File: src/rtl/serial_pkg.sv
// rtl/serial_pkg.sv - shared state type and width helpers for the serial deserializer
package serial_pkg;

  // Receiver FSM states
  typedef enum logic {
    ST_IDLE = 1'b0,
    ST_RECV = 1'b1
  } state_t;

  // Ceiling log2 for elaboration-time widths; clog2(1) = 0
  function automatic int clog2(input int value);
    int result;
    int remaining;
    result    = 0;
    remaining = value - 1;
    while (remaining > 0) begin
      result    = result + 1;
      remaining = remaining >> 1;
    end
    return result;
  endfunction

  // Gap counter width: must hold 0..TIMEOUT, never narrower than one bit
  function automatic int timeout_cw(input int timeout_cycles);
    int w;
    w = clog2(timeout_cycles + 1);
    return (w < 1) ? 1 : w;
  endfunction

endpackage

File: src/rtl/word_holding_reg.sv
// rtl/word_holding_reg.sv - one-word valid/ready output register with sticky overrun
module word_holding_reg #(
  parameter int WIDTH = 8
) (
  input  logic             CLK,
  input  logic             RST,
  input  logic             load,
  input  logic [WIDTH-1:0] load_data,
  input  logic             out_ready,
  input  logic             clear_overrun,
  output logic [WIDTH-1:0] data,
  output logic             valid,
  output logic             overrun
);

  logic [WIDTH-1:0] data_q, data_d;
  logic             valid_q, valid_d;
  logic             overrun_q, overrun_d;
  logic             xfer;
  logic             blocked;

  // Next-state: a transfer frees the slot in the same edge a new word may load,
  // so a word completing during a transfer is accepted without overrun
  always_comb begin
    xfer      = valid_q && out_ready;
    blocked   = valid_q && !out_ready;
    data_d    = data_q;
    valid_d   = valid_q;
    overrun_d = overrun_q;
    if (xfer) begin
      valid_d = 1'b0;
    end
    if (clear_overrun) begin
      overrun_d = 1'b0;
    end
    if (load) begin
      if (blocked) begin
        overrun_d = 1'b1;
      end else begin
        data_d  = load_data;
        valid_d = 1'b1;
      end
    end
  end

  // State register with synchronous reset
  always_ff @(posedge CLK) begin
    if (RST) begin
      data_q    <= '0;
      valid_q   <= 1'b0;
      overrun_q <= 1'b0;
    end else begin
      data_q    <= data_d;
      valid_q   <= valid_d;
      overrun_q <= overrun_d;
    end
  end

  assign data    = data_q;
  assign valid   = valid_q;
  assign overrun = overrun_q;

endmodule

File: src/rtl/serial_deserializer.sv
// rtl/serial_deserializer.sv - framed serial-to-parallel receiver with timeout and overrun flags
module serial_deserializer
  import serial_pkg::*;
#(
  parameter  int WIDTH     = 8,
  parameter  int MSB_FIRST = 0,
  parameter  int TIMEOUT   = 255,
  localparam int CW        = clog2(WIDTH + 1)
) (
  input  logic             CLK,
  input  logic             RST,
  input  logic             serial_input,
  input  logic             bit_strobe,
  input  logic             frame_start,
  input  logic             out_ready,
  input  logic             clear_overrun,
  output logic [WIDTH-1:0] parallel_output,
  output logic             out_valid,
  output logic             busy,
  output logic [CW-1:0]    bit_count,
  output logic             frame_error,
  output logic             overrun
);

  localparam int               CW_T     = timeout_cw(TIMEOUT);
  localparam logic [CW-1:0]    LAST_BIT = CW'(WIDTH - 1);
  localparam logic [CW_T-1:0]  GAP_LAST = (TIMEOUT == 0) ? '0 : CW_T'(TIMEOUT - 1);

  state_t           state_q, state_d;
  logic [WIDTH-1:0] shreg_q, shreg_d;
  logic [CW-1:0]    cnt_q, cnt_d;
  logic [CW_T-1:0]  gap_q, gap_d;
  logic             ferr_q, ferr_d;
  logic [WIDTH-1:0] shifted;
  logic             word_done;
  logic             timeout_hit;

  // Shift register contents after taking in the current serial bit
  always_comb begin
    if (MSB_FIRST != 0) begin
      shifted = {shreg_q[WIDTH-2:0], serial_input};
    end else begin
      shifted = {serial_input, shreg_q[WIDTH-1:1]};
    end
  end

  // FSM next-state: frame_start beats a strobe, a strobe beats the timeout
  always_comb begin
    state_d     = state_q;
    shreg_d     = shreg_q;
    cnt_d       = cnt_q;
    gap_d       = gap_q;
    ferr_d      = 1'b0;
    word_done   = 1'b0;
    timeout_hit = (TIMEOUT != 0) && (gap_q == GAP_LAST);
    if (state_q == ST_IDLE) begin
      if (frame_start) begin
        state_d = ST_RECV;
        shreg_d = '0;
        cnt_d   = '0;
        gap_d   = '0;
      end
    end else begin
      if (frame_start) begin
        shreg_d = '0;
        cnt_d   = '0;
        gap_d   = '0;
        ferr_d  = 1'b1;
      end else if (bit_strobe) begin
        shreg_d = shifted;
        gap_d   = '0;
        if (cnt_q == LAST_BIT) begin
          word_done = 1'b1;
          state_d   = ST_IDLE;
          cnt_d     = '0;
        end else begin
          cnt_d = cnt_q + 1'b1;
        end
      end else if (timeout_hit) begin
        ferr_d  = 1'b1;
        state_d = ST_IDLE;
        shreg_d = '0;
        cnt_d   = '0;
        gap_d   = '0;
      end else if (TIMEOUT != 0) begin
        gap_d = gap_q + 1'b1;
      end
    end
  end

  // FSM, shift register and counters with synchronous reset
  always_ff @(posedge CLK) begin
    if (RST) begin
      state_q <= ST_IDLE;
      shreg_q <= '0;
      cnt_q   <= '0;
      gap_q   <= '0;
      ferr_q  <= 1'b0;
    end else begin
      state_q <= state_d;
      shreg_q <= shreg_d;
      cnt_q   <= cnt_d;
      gap_q   <= gap_d;
      ferr_q  <= ferr_d;
    end
  end

  // The completed word (including the final bit) loads on the final strobe's edge
  word_holding_reg #(
    .WIDTH (WIDTH)
  ) u_hold (
    .CLK           (CLK),
    .RST           (RST),
    .load          (word_done),
    .load_data     (shifted),
    .out_ready     (out_ready),
    .clear_overrun (clear_overrun),
    .data          (parallel_output),
    .valid         (out_valid),
    .overrun       (overrun)
  );

  assign busy        = (state_q == ST_RECV);
  assign bit_count   = cnt_q;
  assign frame_error = ferr_q;

endmodule

File: config.mk
export PLATFORM = ihp-sg13g2
export DESIGN_NAME = serial_deserializer
export DESIGN_NICKNAME = d
export VERILOG_FILES = /design/src/rtl/serial_pkg.sv /design/src/rtl/word_holding_reg.sv /design/src/rtl/serial_deserializer.sv
export SDC_FILE = /design/constraint.sdc
export NUM_CORES = 1
export LEC_CHECK = 0
export BUFFER_PORTS_ARGS = -buffer_cell sg13g2_buf_2
export CAP_MARGIN = 20
export CORE_ASPECT_RATIO = 1.4
export CORE_UTILIZATION = 50
export CTS_CLUSTER_SIZE = 8
export DETAILED_ROUTE_END_ITERATION = 7
export PLACE_DENSITY = 0.78
export SLEW_MARGIN = 20
export SYNTH_ARGS = -nofsm -noshare
export SYNTH_HDL_FRONTEND = slang
export SYNTH_SLANG_ARGS = --single-unit
File: constraint.sdc
create_clock -name CLK -period 1.2 [get_ports CLK]
set_input_delay 0.24 -clock CLK [delete_from_list [all_inputs] [get_ports CLK]]
set_output_delay 0.24 -clock CLK [all_outputs]
set_load 0.02 [all_outputs]
Word-level counts from Yosys, hierarchy flattened --
Index checks and enable logic that the tools add are counted.
Cells by class: add/sub/neg operators 2, multipliers 0, divide/modulo/power cells 0, magnitude comparators 0, eq/ne operators 2, shift-type cells 0, muxes and demuxes 34, bitwise operators 2, reductions and logical operators 8
Operators by type and width (count):
- 2-to-1 mux 8 bit | 9
- 2-to-1 mux 4 bit | 6
- 2-to-1 mux 1 bit | 19
- adder 8 x 1 -> 8 bit, second input constant | 1
- == test 8 bit, second input constant | 1
- adder 4 x 1 -> 4 bit, second input constant | 1
- == test 4 x 3 -> 1 bit, second input constant | 1
- AND reduction 2 bit | 2
- nonzero test 3 bit | 1
- logical AND 1 bit | 2
- NOT 1 bit | 2
- nonzero test 2 bit | 1
- OR reduction 2 bit | 1
- logical NOT 1 bit | 1
Word-level totals: register bits 32, latch bits 0, memory bits (writable) 0, ROM bits 0, bits of input ports 7, memories kept 0

Longest topological paths before layout --
Gate-level depths: netlist of the first run.
depth after elaboration 6, mapped depth 6, depth with buffers taken out 4

Cells and area by module --
From an unflattened synthesis of the first run, not the netlist that was laid out.
Second synthesis, totals: cells, all modules 162, area, all modules 2806.9 um^2
Modules (own cells, without submodules):
- serial_deserializer | times used 1, cells an instance 117, area an instance 1910.6 um^2
- word_holding_reg | times used 1, cells an instance 45, area an instance 896.3 um^2

Worst setup path after synthesis of the first run --
Ideal clock, no wire load.
kind register -> register, start point reg gap_q[2], end point reg cnt_q[0] (netlist: bit_count[0]), library setup time 0.122 ns, arrival time 0.958 ns, required time 1.078 ns, path slack 0.120 ns, stages on the path, launching flop included 6, clock period less this slack 1.080 ns, path through dfrbpq_1 nand4_1 or3_1 a22oi_1 buf_8 o21ai_1
On the way: longest elaborated chain between the ends 3
RTL lines:
- from (decl) | line serial_deserializer.sv:32 | logic [CW_T-1:0] gap_q, gap_d;
- from (signal assigned) | line serial_deserializer.sv:103 | gap_q <= gap_d;
- == test 8 bit | line serial_deserializer.sv:55 | timeout_hit = (TIMEOUT != 0) && (gap_q == GAP_LAST);
- nonzero test 3 bit (no source line)
- AND reduction 2 bit (no source line)
- to (signal assigned) | line serial_deserializer.sv:102 | cnt_q <= cnt_d;
- to (decl) | line serial_deserializer.sv:31 | logic [CW-1:0] cnt_q, cnt_d;
No other way between the ends. A chain may end at the register's enable or synchronous reset.

Worst setup path in the final report of the first run --
start point reg gap_q[1], end point reg cnt_q[2] (netlist: bit_count[2])
The elaborated chain is that of the path after synthesis.

==> results summary, run 1 <==
The flow ran to the end, and the final reports show no timing, DRC or antenna violations. The deepest level of the CTS H-tree came out at 3. The wire length per cell is 19.48 um. The final setup violation count came out at 0. The final worst clock skew came out at 4.875 ps. The final sum of negative setup slack came out at 0 ps. The cell leakage power came out at 125.2 nW. The final core utilization is 64.10%.

The number of max-cap violations came out at 0. The distinct cell type count after synthesis came out at 24. The count of filler cells inserted in the layout is roughly 280. The worst setup path is of the flop to flop kind. The number of warnings reported in the yosys synthesis log is 1.

The buffer depth of the longest clock path came out at 2. The first detailed-routing pass ran for 4 iterations. The number of nets at the end of the flow came out at 240.

The initialized floorplan defines 22 standard-cell rows. Headroom to the max-slew limit came out at between 90% and 100%. The via count of the first global-routing pass was roughly 1200.

The die height came out at 121.9 um. The netlist area before placement came out at 2698 um^2. The maximum achievable frequency came out at 0.8881 GHz. For this block, the routed nets add up to 4519 um of wire. At the end of routability-driven placement, the weighted congestion stood at 0.4484. The remaining routing DRC violations is 0. The Metal2 wire length came out at 2803 um. The total count of hold-check failures in the final report came out at 0.

Of the cells placed in the final design, the portion with a size suffix greater than 1 is 14.66%. The number of clock buffers added by TritonCTS is 9. The later-pin clock latency in the skew report came out at around 220 ps. The well-tap cell count came out at 0. After synthesis, the mean cell area works out to 16.55 um^2.

The worst setup slack after placement came out at 96.68 ps. The largest driver fanout on the critical path is 5. The number of antenna violations at the first check in global routing came out at 0. The worst setup path is captured at a flop. The initial utilization of the core area, before any placement, comes to 52.81%. The library cell used most frequently in the layout, excluding fill and tap cells, is nand2_1. The max-fanout violation count came out at 0. The multi-input combinational cells in the finished layout cover a total of 1031 um^2. The antenna cell count came out at 0. The clock transition time at the flip-flop clock pins of the worst setup and hold paths came out at 40 ps. The most instantiated flip-flop cell in the synthesis netlist is dfrbpq_1. The post-place instance area came out at 3114 um^2. The die area came out at 11840 um^2. The power density relative to cell area is a little over 600 nW/um^2. Global routing finished with a remaining overflow of 0.

Setup repair after global routing left no endpoint under its margin. The mean number of vias per cell came out at 5.315. The endpoint required time on the critical path came out at approximately 1300 ps. In this run the remaining antenna-violating nets after routing total 0. The final cell count without fillers is 232. Sequential elements use 56.29% of the synthesized area. The ratio of final minimum period to clock period is 93.83%. The number of hold buffers added after cts is 0. The final instance area came out at approximately 3300 um^2. The routed length on Metal4 came out at 169 um.

The final critical-path setup slack is 74.04 ps. The number of sinks driven by the clock tree is 31. The root buffer cell chosen for the clock tree is buf_4. The arrival time at the worst endpoint came out at 1230 ps. IR analysis of the VDD net gives a maximum drop of around 8.4 mV. The total area of sequential cells is 1519 um^2. In the synthesized netlist, the number of instances is 163.

The clock tree from TritonCTS is built. The die width came out at between 90 and 100 um. The max-slew violation total from the final report came to 0. The count of vias placed by the detailed router came out at approximately 1200. In this run the worst hold path is classified as primary input to flop. Counting flops and latches in the post-synthesis netlist gives 31. The boundary pin count came out at 23.

In the layout the commonest cells are 32 x nand2_1, 31 x dfrbpq_1, 31 x tiehi. STA classifies the critical path startpoint as a flop. Detailed routing placed a total of about 1500 um of wire on Metal3. Buffers placed on the I/O ports in this run total 22.

The first global-routing pass estimated around 7400 um of wire. The smallest clock period supported by the final layout is computed as about 1100 ps. The DRC violation total after the first TritonRoute iteration came out at 71. Summed over all nets, the half-perimeter wirelength after detailed placement is 3444 um. The number of instances in the placed design came out at 220. The largest net degree at the start of global routing is 9. The total routing resource utilization after global routing is about 6.0%.

After floorplanning, the core was sized to cover 5109 um^2. The transition time at the pin with the least slew margin came out at 208.4 ps. The relative area change from synthesis to final layout is 21.39%.
-- critical path: stages (launching register included) --
cell      delay (ps)
dfrbpq_1         230
nand4_1          220
buf_1            130
nor4_2           210
o21ai_1          130
and3_1           100
-- path summary, 6_finish.rpt --
check,from,endpoint,slack (ps),cells after the start
min reg2reg,u_hold.data[2],u_hold.data[2],300,2
max reg2reg,gap_q[1],bit_count[2],70,5
max,gap_q[1],bit_count[2],70,5
min,RST,u_hold.valid,200,2
-- cells by family after synthesis --
family | count (synthesis) | synth area share [%]
AND/OR/NAND/NOR | 80 | 25.69
flip-flops | 31 | 56.29
AO/OA/AOI/OAI | 27 | 9.412
buffers and inverters | 19 | 5.649
XOR/XNOR | 5 | 2.690
other | 1 | 0.2690
-- area by class of cell --
class                   count  share of cell area, %
clock buffers               9                  3.989
clock inverters             1                 0.1662
inverters                  14                  2.327
multi-input cells         112                  31.47
flip-flops and latches     31                  46.37
tie cells                  31                  6.870
repair buffers             34                  8.809
-- repair_timing --
| action | 4_1_cts | 5_1_grt |
|---|---|---|
| setup buffers | 0 | 2 |
| hold endpoints to repair | 0 | 0 |
| endpoints found under the setup margin | 0 | 6 |
| resized for setup | 0 | 1 |
-- cells in the mapped netlist (3+ instances only) --
library cell / instances / area share [%]
a21oi_1: 13 / 4.4
dfrbpq_1: 31 / 56
inv_1: 14 / 2.8
nand2_1: 32 / 8.6
nand2b_1: 5 / 1.7
nand3b_1: 3 / 1.4
nand4_1: 3 / 1.2
nor2_1: 16 / 4.3
nor2b_1: 4 / 1.3
nor3_1: 6 / 2.0
nor4_1: 5 / 2.0
o21ai_1: 11 / 3.7
xnor2_1: 5 / 2.7
-- power by group --
group          switching (mW)  internal, mW  total (mW)
logic                  0.0503        0.0211      0.0714
clock network           0.228         0.276       0.504
registers             0.00492          1.41        1.41
total                   0.283          1.70        1.99
-- routing by layer --
| layer | track usage (%) | vias to the layer above | share of wire, % |
|---|---|---|---|
| Metal4 | 0 | 0 | 3.7 |
| Metal2 | 19.15 | 532 | 62 |
| Metal1 | - | 675 | - |
| Metal3 | 6.681 | 26 | 34 |
| Metal5 | 0 | - | 0 |
-- metrics by stage --
| step | power, mW | hold WS [ps] |
|---|---|---|
| floorplan | 1.479 | 272.4 |
| global placement | 1.493 | 278.8 |
| detailed placement | 1.494 | 289.0 |
| CTS | 1.997 | 194.5 |
| global route | 2.052 | 198.8 |
| finish | 1.986 | 200.9 |
-- flip-flops by register name, indices dropped and copies added, names as in the netlist --
name	cells
bit_count	4
busy	1
frame_error	1
gap_q	8
shreg_q	7
u_hold.data	8
u_hold.overrun	1
u_hold.valid	1
(Power assumes the default switching activity.)
==> run 2: changes to the inputs <==
--- a/config.mk
+++ b/config.mk
@@ -11,7 +11,7 @@
 export CORE_UTILIZATION = 50
 export CTS_CLUSTER_SIZE = 8
 export DETAILED_ROUTE_END_ITERATION = 7
-export PLACE_DENSITY = 0.78
+export PLACE_DENSITY = 0.86
 export SLEW_MARGIN = 20
 export SYNTH_ARGS = -nofsm -noshare
 export SYNTH_HDL_FRONTEND = slang
==> results summary, run 2 (synthesis results as in run 1) <==
The later-pin clock latency in the skew report is 210 ps (was 220 ps). The total routing resource utilization after global routing is 5.672% (was 5.981%). The largest net degree at the start of global routing is 9 (unchanged). The mean number of vias per cell is 5.372 (was 5.315). The well-tap cell count came out at 0 (unchanged). The remaining routing DRC violations came out at 0 (unchanged). The initial cell density of the core came out at 52.81% (unchanged).

The final core utilization was 63.74% (was 64.10%). The last weighted congestion value of the routability-driven placer came out at 0.4355 (was 0.4484). The start-to-end type of the worst setup path is flop to flop (unchanged). The master cell of the clock root buffer was buf_4 (unchanged).

The number of rows in the core area was 22 (unchanged). The type of the tightest min-delay check was primary input to flop (unchanged). The power density relative to cell area came out at 609.5 nW/um^2 (was 606.3 nW/um^2). The endpoint required time on the critical path was 1300 ps (about the same).

The number of antenna violations at the first check in global routing came out at 0 (unchanged). The worst-case headroom to the max-slew limit is 87.02% (was 91.69%). The number of buffers added by the clock tree synthesis step came to 9 (unchanged).

The die height is 121.9 um (unchanged). The count of buffers from port buffering came to 22 (unchanged). The half-perimeter wire length after detailed placement is 3271 um (was 3444 um). The endpoint type of the worst setup path is a flop (unchanged). RSZ-0062 raised after global routing: false (unchanged). The relative area change from synthesis to final layout is 20.71% (was 21.39%). The via count of the first global-routing pass came out at 1213 (was 1192). The cell leakage power is 125.0 nW (was 125.2 nW). The number of max-cap violations came out at 0 (unchanged). The max-fanout violation count is 0 (unchanged).

The sort of element at the start of the critical path is a flop (unchanged). The time the worst path needs with I/O delays and setup is 1083 ps (was 1126 ps). The final worst clock skew came out at 3.029 ps (was 4.875 ps).

The most frequent standard cell in the layout excluding fill and tap cells was nand2_1 (unchanged). The number of sinks driven by the clock tree came out at 31 (unchanged). Leading cell types in the layout, fill and taps excluded: 32 x nand2_1, 31 x dfrbpq_1, 31 x tiehi (unchanged). The die width came out at 97.09 um (unchanged). The arrival time at the worst endpoint came to 1180 ps (was 1230 ps). The largest driver fanout on the critical path came out at 5 (unchanged).

The number of hold buffers added after cts is 0 (unchanged). The total global routing overflow came out at 0 (unchanged). The number of search-and-repair iterations in the first detailed-routing pass is 4 (unchanged).

The maximum achievable frequency came out at 0.9234 GHz (was 0.8881 GHz). The deepest level of the CTS H-tree is 3 (unchanged). The routed wire length is 4143 um (was 4519 um). The final setup violation count was 0 (unchanged). The antenna cell count came out at 0 (unchanged). The number of nets at the end of the flow is 239 (was 240). The core outline area came out at 5109 um^2 (unchanged). The max-slew violation total from the final report is 0 (unchanged). The count of vias placed by the detailed router is 1241 (was 1233). The post-CTS repair timing setup buffer count came out at 0 (unchanged). The buffer depth of the longest clock path came to 2 (unchanged). The clock transition time at the flip-flop clock pins of the worst setup and hold paths came to 40 ps (about the same). The boundary pin count is 23 (unchanged).

The count of antenna-violating nets left after detailed routing came to 0 (unchanged). The largest vdd supply drop is 5.138 mV (was 8.353 mV). The die area is 11840 um^2 (unchanged). The post-cts gate resize count came out at 0 (unchanged). The ratio of final minimum period to clock period came out at 90.25% (was 93.83%). The total count of hold-check failures in the final report is 0 (unchanged). The wire length per cell came out at 17.94 um (was 19.48 um). The first-pass GRT wire length came out at 7027 um (was 7416 um).

The count of filler cells inserted in the layout came out at 276 (was 275). The DRC violation total after the first TritonRoute iteration came out at 105 (was 71). The final sum of negative setup slack is 0 ps (unchanged). The transition time at the pin with the least slew margin is 325.5 ps (was 208.4 ps). Result of the run: completed (unchanged). The fraction of final layout cells sized beyond drive strength 1 came to 14.29% (was 14.66%). The clock tree from TritonCTS is built (unchanged).
run 2: worst paths after layout:
kind	from	end	slack, ps	cells after the start
max	gap_q[1]	bit_count[3]	120	4
min	RST	u_hold.overrun	190	2
max reg2reg	gap_q[1]	bit_count[3]	120	4
min reg2reg	shreg_q[6]	shreg_q[5]	290	2
run 2: critical path, stage by stage, from the launching register on:
cell	delay, ps
dfrbpq_1	220
nand4_1	150
nor4_1	330
o21ai_1	150
and3_1	110
run 2: final cells by class:
type                    instances  area [um^2]  area share (%)
flip-flops and latches         31         1519           46.63
clock buffers                   9        130.6           4.011
tie cells                      31        225.0           6.908
inverters                      14        76.20           2.340
clock inverters                 1        5.443          0.1671
repair buffers                 33        281.2           8.635
multi-input cells             112         1020           31.31
run 2: per-stage QoR:
step	cells	hold slack (ps)	cell area (um^2)	total power [mW]	setup slack, ps
final	231	194.5	3257	1.985	117.0
after global routing	231	192.3	3257	2.051	5.124
after CTS	231	184.8	3257	1.998	117.2
after detailed placement	221	289.7	3121	1.496	101.2
after global placement	221	282.0	3121	1.495	138.2
after floorplan	193	272.4	2916	1.479	120.1
run 2: report_power, final:
| part | internal (mW) | switching, mW | total, mW |
|---|---|---|---|
| logic | 0.0223 | 0.0484 | 0.0708 |
| clock network | 0.276 | 0.226 | 0.502 |
| registers | 1.41 | 0.00629 | 1.41 |
run 2: layer usage:
metal   part of all wire [%]  global-route usage (%)  vias to the layer above  wire length (um)
Metal4                   4.2                       0                        0               175
Metal3                    38                   7.613                       37              1571
Metal1                     -                       -                      676                 -
Metal5                     0                       0                        -                 0
Metal2                    58                   16.39                      528              2397
==> run 3: changes to the inputs <==
--- a/config.mk
+++ b/config.mk
@@ -7,11 +7,10 @@
 export LEC_CHECK = 0
 export BUFFER_PORTS_ARGS = -buffer_cell sg13g2_buf_2
 export CAP_MARGIN = 20
-export CORE_ASPECT_RATIO = 1.4
-export CORE_UTILIZATION = 50
+export CORE_UTILIZATION = 58
 export CTS_CLUSTER_SIZE = 8
 export DETAILED_ROUTE_END_ITERATION = 7
-export PLACE_DENSITY = 0.86
+export PLACE_DENSITY = 0.93
 export SLEW_MARGIN = 20
 export SYNTH_ARGS = -nofsm -noshare
 export SYNTH_HDL_FRONTEND = slang
==> constraint.sdc (replaced) <==
create_clock -name CLK -period 1.29 [get_ports CLK]
set_input_delay 0.258 -clock CLK [delete_from_list [all_inputs] [get_ports CLK]]
set_output_delay 0.258 -clock CLK [all_outputs]
set_load 0.02 [all_outputs]
==> results summary, run 3 (synthesis results as in run 1) <==
The sequential cell fraction of total power came to 76.2% (was 71.1%). The initial cell density of the core came out at 62.04% (was 52.81%). The final worst clock skew is 9.190 ps (was 3.029 ps). The switching component of the power was 0.2550 mW (was 0.2811 mW). The power density relative to cell area came out at 537.5 nW/um^2 (was 609.5 nW/um^2). The final sum of negative setup slack came to 0 ps (unchanged).

The final instance area came out at 3192 um^2 (was 3257 um^2). The buffer depth of the longest clock path is 2 (unchanged). The total count of hold-check failures in the final report came to 0 (unchanged).

The max-fanout violation count was 0 (unchanged). The total routing resource utilization after global routing is 6.404% (was 5.672%). The number of nets at the end of the flow was 237 (was 239).

The DRC violation total after the first TritonRoute iteration was 87 (was 105). The post-cts gate resize count came out at 0 (unchanged). The worst-case headroom to the max-slew limit came to 89.69% (was 87.02%).

The time the worst path needs with I/O delays and setup is 1125 ps (was 1083 ps). The routed length on Metal4 is 167 um (was 175 um). The internal power component came out at 1.460 mW (was 1.704 mW). The total length of routed Metal3 wires came out at 1761 um (was 1571 um). The post-CTS repair timing setup buffer count came out at 0 (unchanged).

The count of vias placed by the detailed router is 1245 (was 1241). The worst setup slack after placement is 139.4 ps (was 101.2 ps). The total power is 1.715 mW (was 1.985 mW).

The cell leakage power is 85.37 nW (was 125.0 nW). The first-pass GRT wire length was 7264 um (was 7027 um). The half-perimeter wire length after detailed placement came out at 3307 um (was 3271 um). The final core utilization is 73.38% (was 63.74%). The relative contribution of combinational cells to total power is 3.9% (was 3.6%). The most frequent standard cell in the layout excluding fill and tap cells is nand2_1 (unchanged). The switching share of total power is 14.86% (was 14.16%). The final setup violation count is 0 (unchanged). The cell type group with the largest total delay on the critical path is simple AND/OR/NAND/NOR gates (unchanged). The number of rows in the core area is 17 (was 22). The number of antenna violations at the first check in global routing came to 0 (unchanged). The die height came out at 103.2 um (was 121.9 um). The worst hold slack across all endpoints came to 196.1 ps (was 194.5 ps).

The transition time at the pin with the least slew margin came out at 258.6 ps (was 325.5 ps). The number of search-and-repair iterations in the first detailed-routing pass is 4 (unchanged). The well-tap cell count came to 0 (unchanged). The remaining routing DRC violations is 0 (unchanged).

The count of buffers from port buffering came out at 22 (unchanged). The later-pin clock latency in the skew report came out at 240 ps (was 210 ps). Leading cell types in the layout, fill and taps excluded: 32 x nand2_1, 31 x dfrbpq_1, 31 x tiehi, 31 x buf_2, 16 x nor2_1 (was 32 x nand2_1, 31 x dfrbpq_1, 31 x tiehi). The final critical-path setup slack is 165.2 ps (was 117.0 ps). The die area is 10650 um^2 (was 11840 um^2). The number of instances in the placed design was 219 (was 221). Result of the run: completed (unchanged). The largest driver fanout on the critical path came to 8 (was 5).

The number of sinks driven by the clock tree came out at 31 (unchanged). The start-to-end type of the worst setup path was flop to flop (unchanged). The count of filler cells inserted in the layout came out at 195 (was 276). The core outline area came out at 4349 um^2 (was 5109 um^2). The cell with the largest stage delay on the worst path is dfrbpq_1 (was nor4_1). RSZ-0062 raised after global routing: false (unchanged).

The endpoint type of the worst setup path was a flop (unchanged). The Metal2 wire length is 2448 um (was 2397 um). The mean number of vias per cell is 5.437 (was 5.372).

The deepest level of the CTS H-tree was 3 (unchanged). The clock transition time at the flip-flop clock pins of the worst setup and hold paths is 50 ps (was 40 ps). The count of antenna-violating nets left after detailed routing is 0 (unchanged). The post-place instance area is 3104 um^2 (was 3121 um^2). The combined buffer and inverter count along the critical path is 1 (was 0). The number of max-cap violations came to 0 (unchanged). The max-slew violation total from the final report came to 0 (unchanged). The clock tree from TritonCTS is built (unchanged). The sort of element at the start of the critical path was a flop (unchanged). The wire length per cell is 19.11 um (was 17.94 um). The last weighted congestion value of the routability-driven placer came out at 0.4491 (was 0.4355). The type of the tightest min-delay check is primary input to flop (unchanged). The number of buffers added by the clock tree synthesis step is 9 (unchanged). The fraction of final layout cells sized beyond drive strength 1 is 13.97% (was 14.29%).

The die width was 103.2 um (was 97.09 um). Critical-path cell list: nand4_1, or3_1, a22oi_1, buf_1, o21ai_1 (was nand4_1, nor4_1, o21ai_1, and3_1). The number of hold buffers added after cts came out at 0 (unchanged).

The largest vdd supply drop came out at 9.768 mV (was 5.138 mV). The master cell of the clock root buffer was buf_2 (was buf_4). The clock network power share is 19.9% (was 25.3%). The endpoint required time on the critical path came out at 1410 ps (was 1300 ps).

The boundary pin count came out at 23 (unchanged). The antenna cell count came out at 0 (unchanged). The routed wire length came out at 4376 um (was 4143 um). The final cell count without fillers was 229 (was 231). The largest net degree at the start of global routing came out at 9 (unchanged). The ratio of final minimum period to clock period is 87.20% (was 90.25%). The critical path's largest stage delay is 240 ps (was 330 ps).

The via count of the first global-routing pass came out at 1195 (was 1213). The maximum achievable frequency is 0.8890 GHz (was 0.9234 GHz). The register-to-register setup slack came out at 170 ps (was 120 ps). The arrival time at the worst endpoint is 1240 ps (was 1180 ps). The total global routing overflow came to 0 (unchanged). The relative area change from synthesis to final layout came out at 18.29% (was 20.71%).
==> run 3: cell count changes in the layout (fill, tap and decap cells not counted) <==
cell   delta
buf_2     +8
buf_4     -9
buf_1     -1
==> run 3: routing by layer <==
| layer | global-route usage, % | share of wire (%) |
|---|---|---|
| Metal4 | 0 | 3.8 |
| Metal3 | 8.591 | 40 |
| Metal5 | 0 | 0 |
| Metal2 | 18.37 | 56 |
==> run 3: area by class of cell <==
type	count	area [um^2]	share of cell area, %
Sequential cell	31	1519	47.58
Multi-Input combinational cell	112	1020	31.95
Timing Repair Buffer	31	264.9	8.300
Tie cell	31	225.0	7.049
Clock buffer	9	81.65	2.558
Inverter	14	76.20	2.388
Clock inverter	1	5.443	0.1706
==> run 3: worst register-to-register path, delay by kind of cell, from the launching register on <==
| family | cells | stage delay, ps |
|---|---|---|
| AOI/OAI and AO/OA | 2 | 210 |
| buffers and inverters | 1 | 200 |
| DFF | 1 | 240 |
| and+or+nand+nor | 2 | 360 |
==> run 3: path summary, 6_finish.rpt <==
| kind | endpoint | startpoint | depth (start not counted) |
|---|---|---|---|
| worst max-delay path | shreg_q[7] | gap_q[2] | 5 |
| worst min-delay path | u_hold.data[7] | serial_input | 3 |
| worst max register to register | shreg_q[7] | gap_q[2] | 5 |
| worst min register to register | bit_count[3] | bit_count[3] | 1 |
==> run 3: power by group through the flow <==
stage	sequential, mW	clock, mW	combinational (mW)
6_report	1.31	0.342	0.0668
4_1_cts	1.31	0.350	0.0641
2_1_floorplan	1.33	0	0.0477
3_5_place_dp	1.33	0	0.0638
5_1_grt	1.30	0.396	0.0749
3_3_place_gp	1.33	0	0.0632
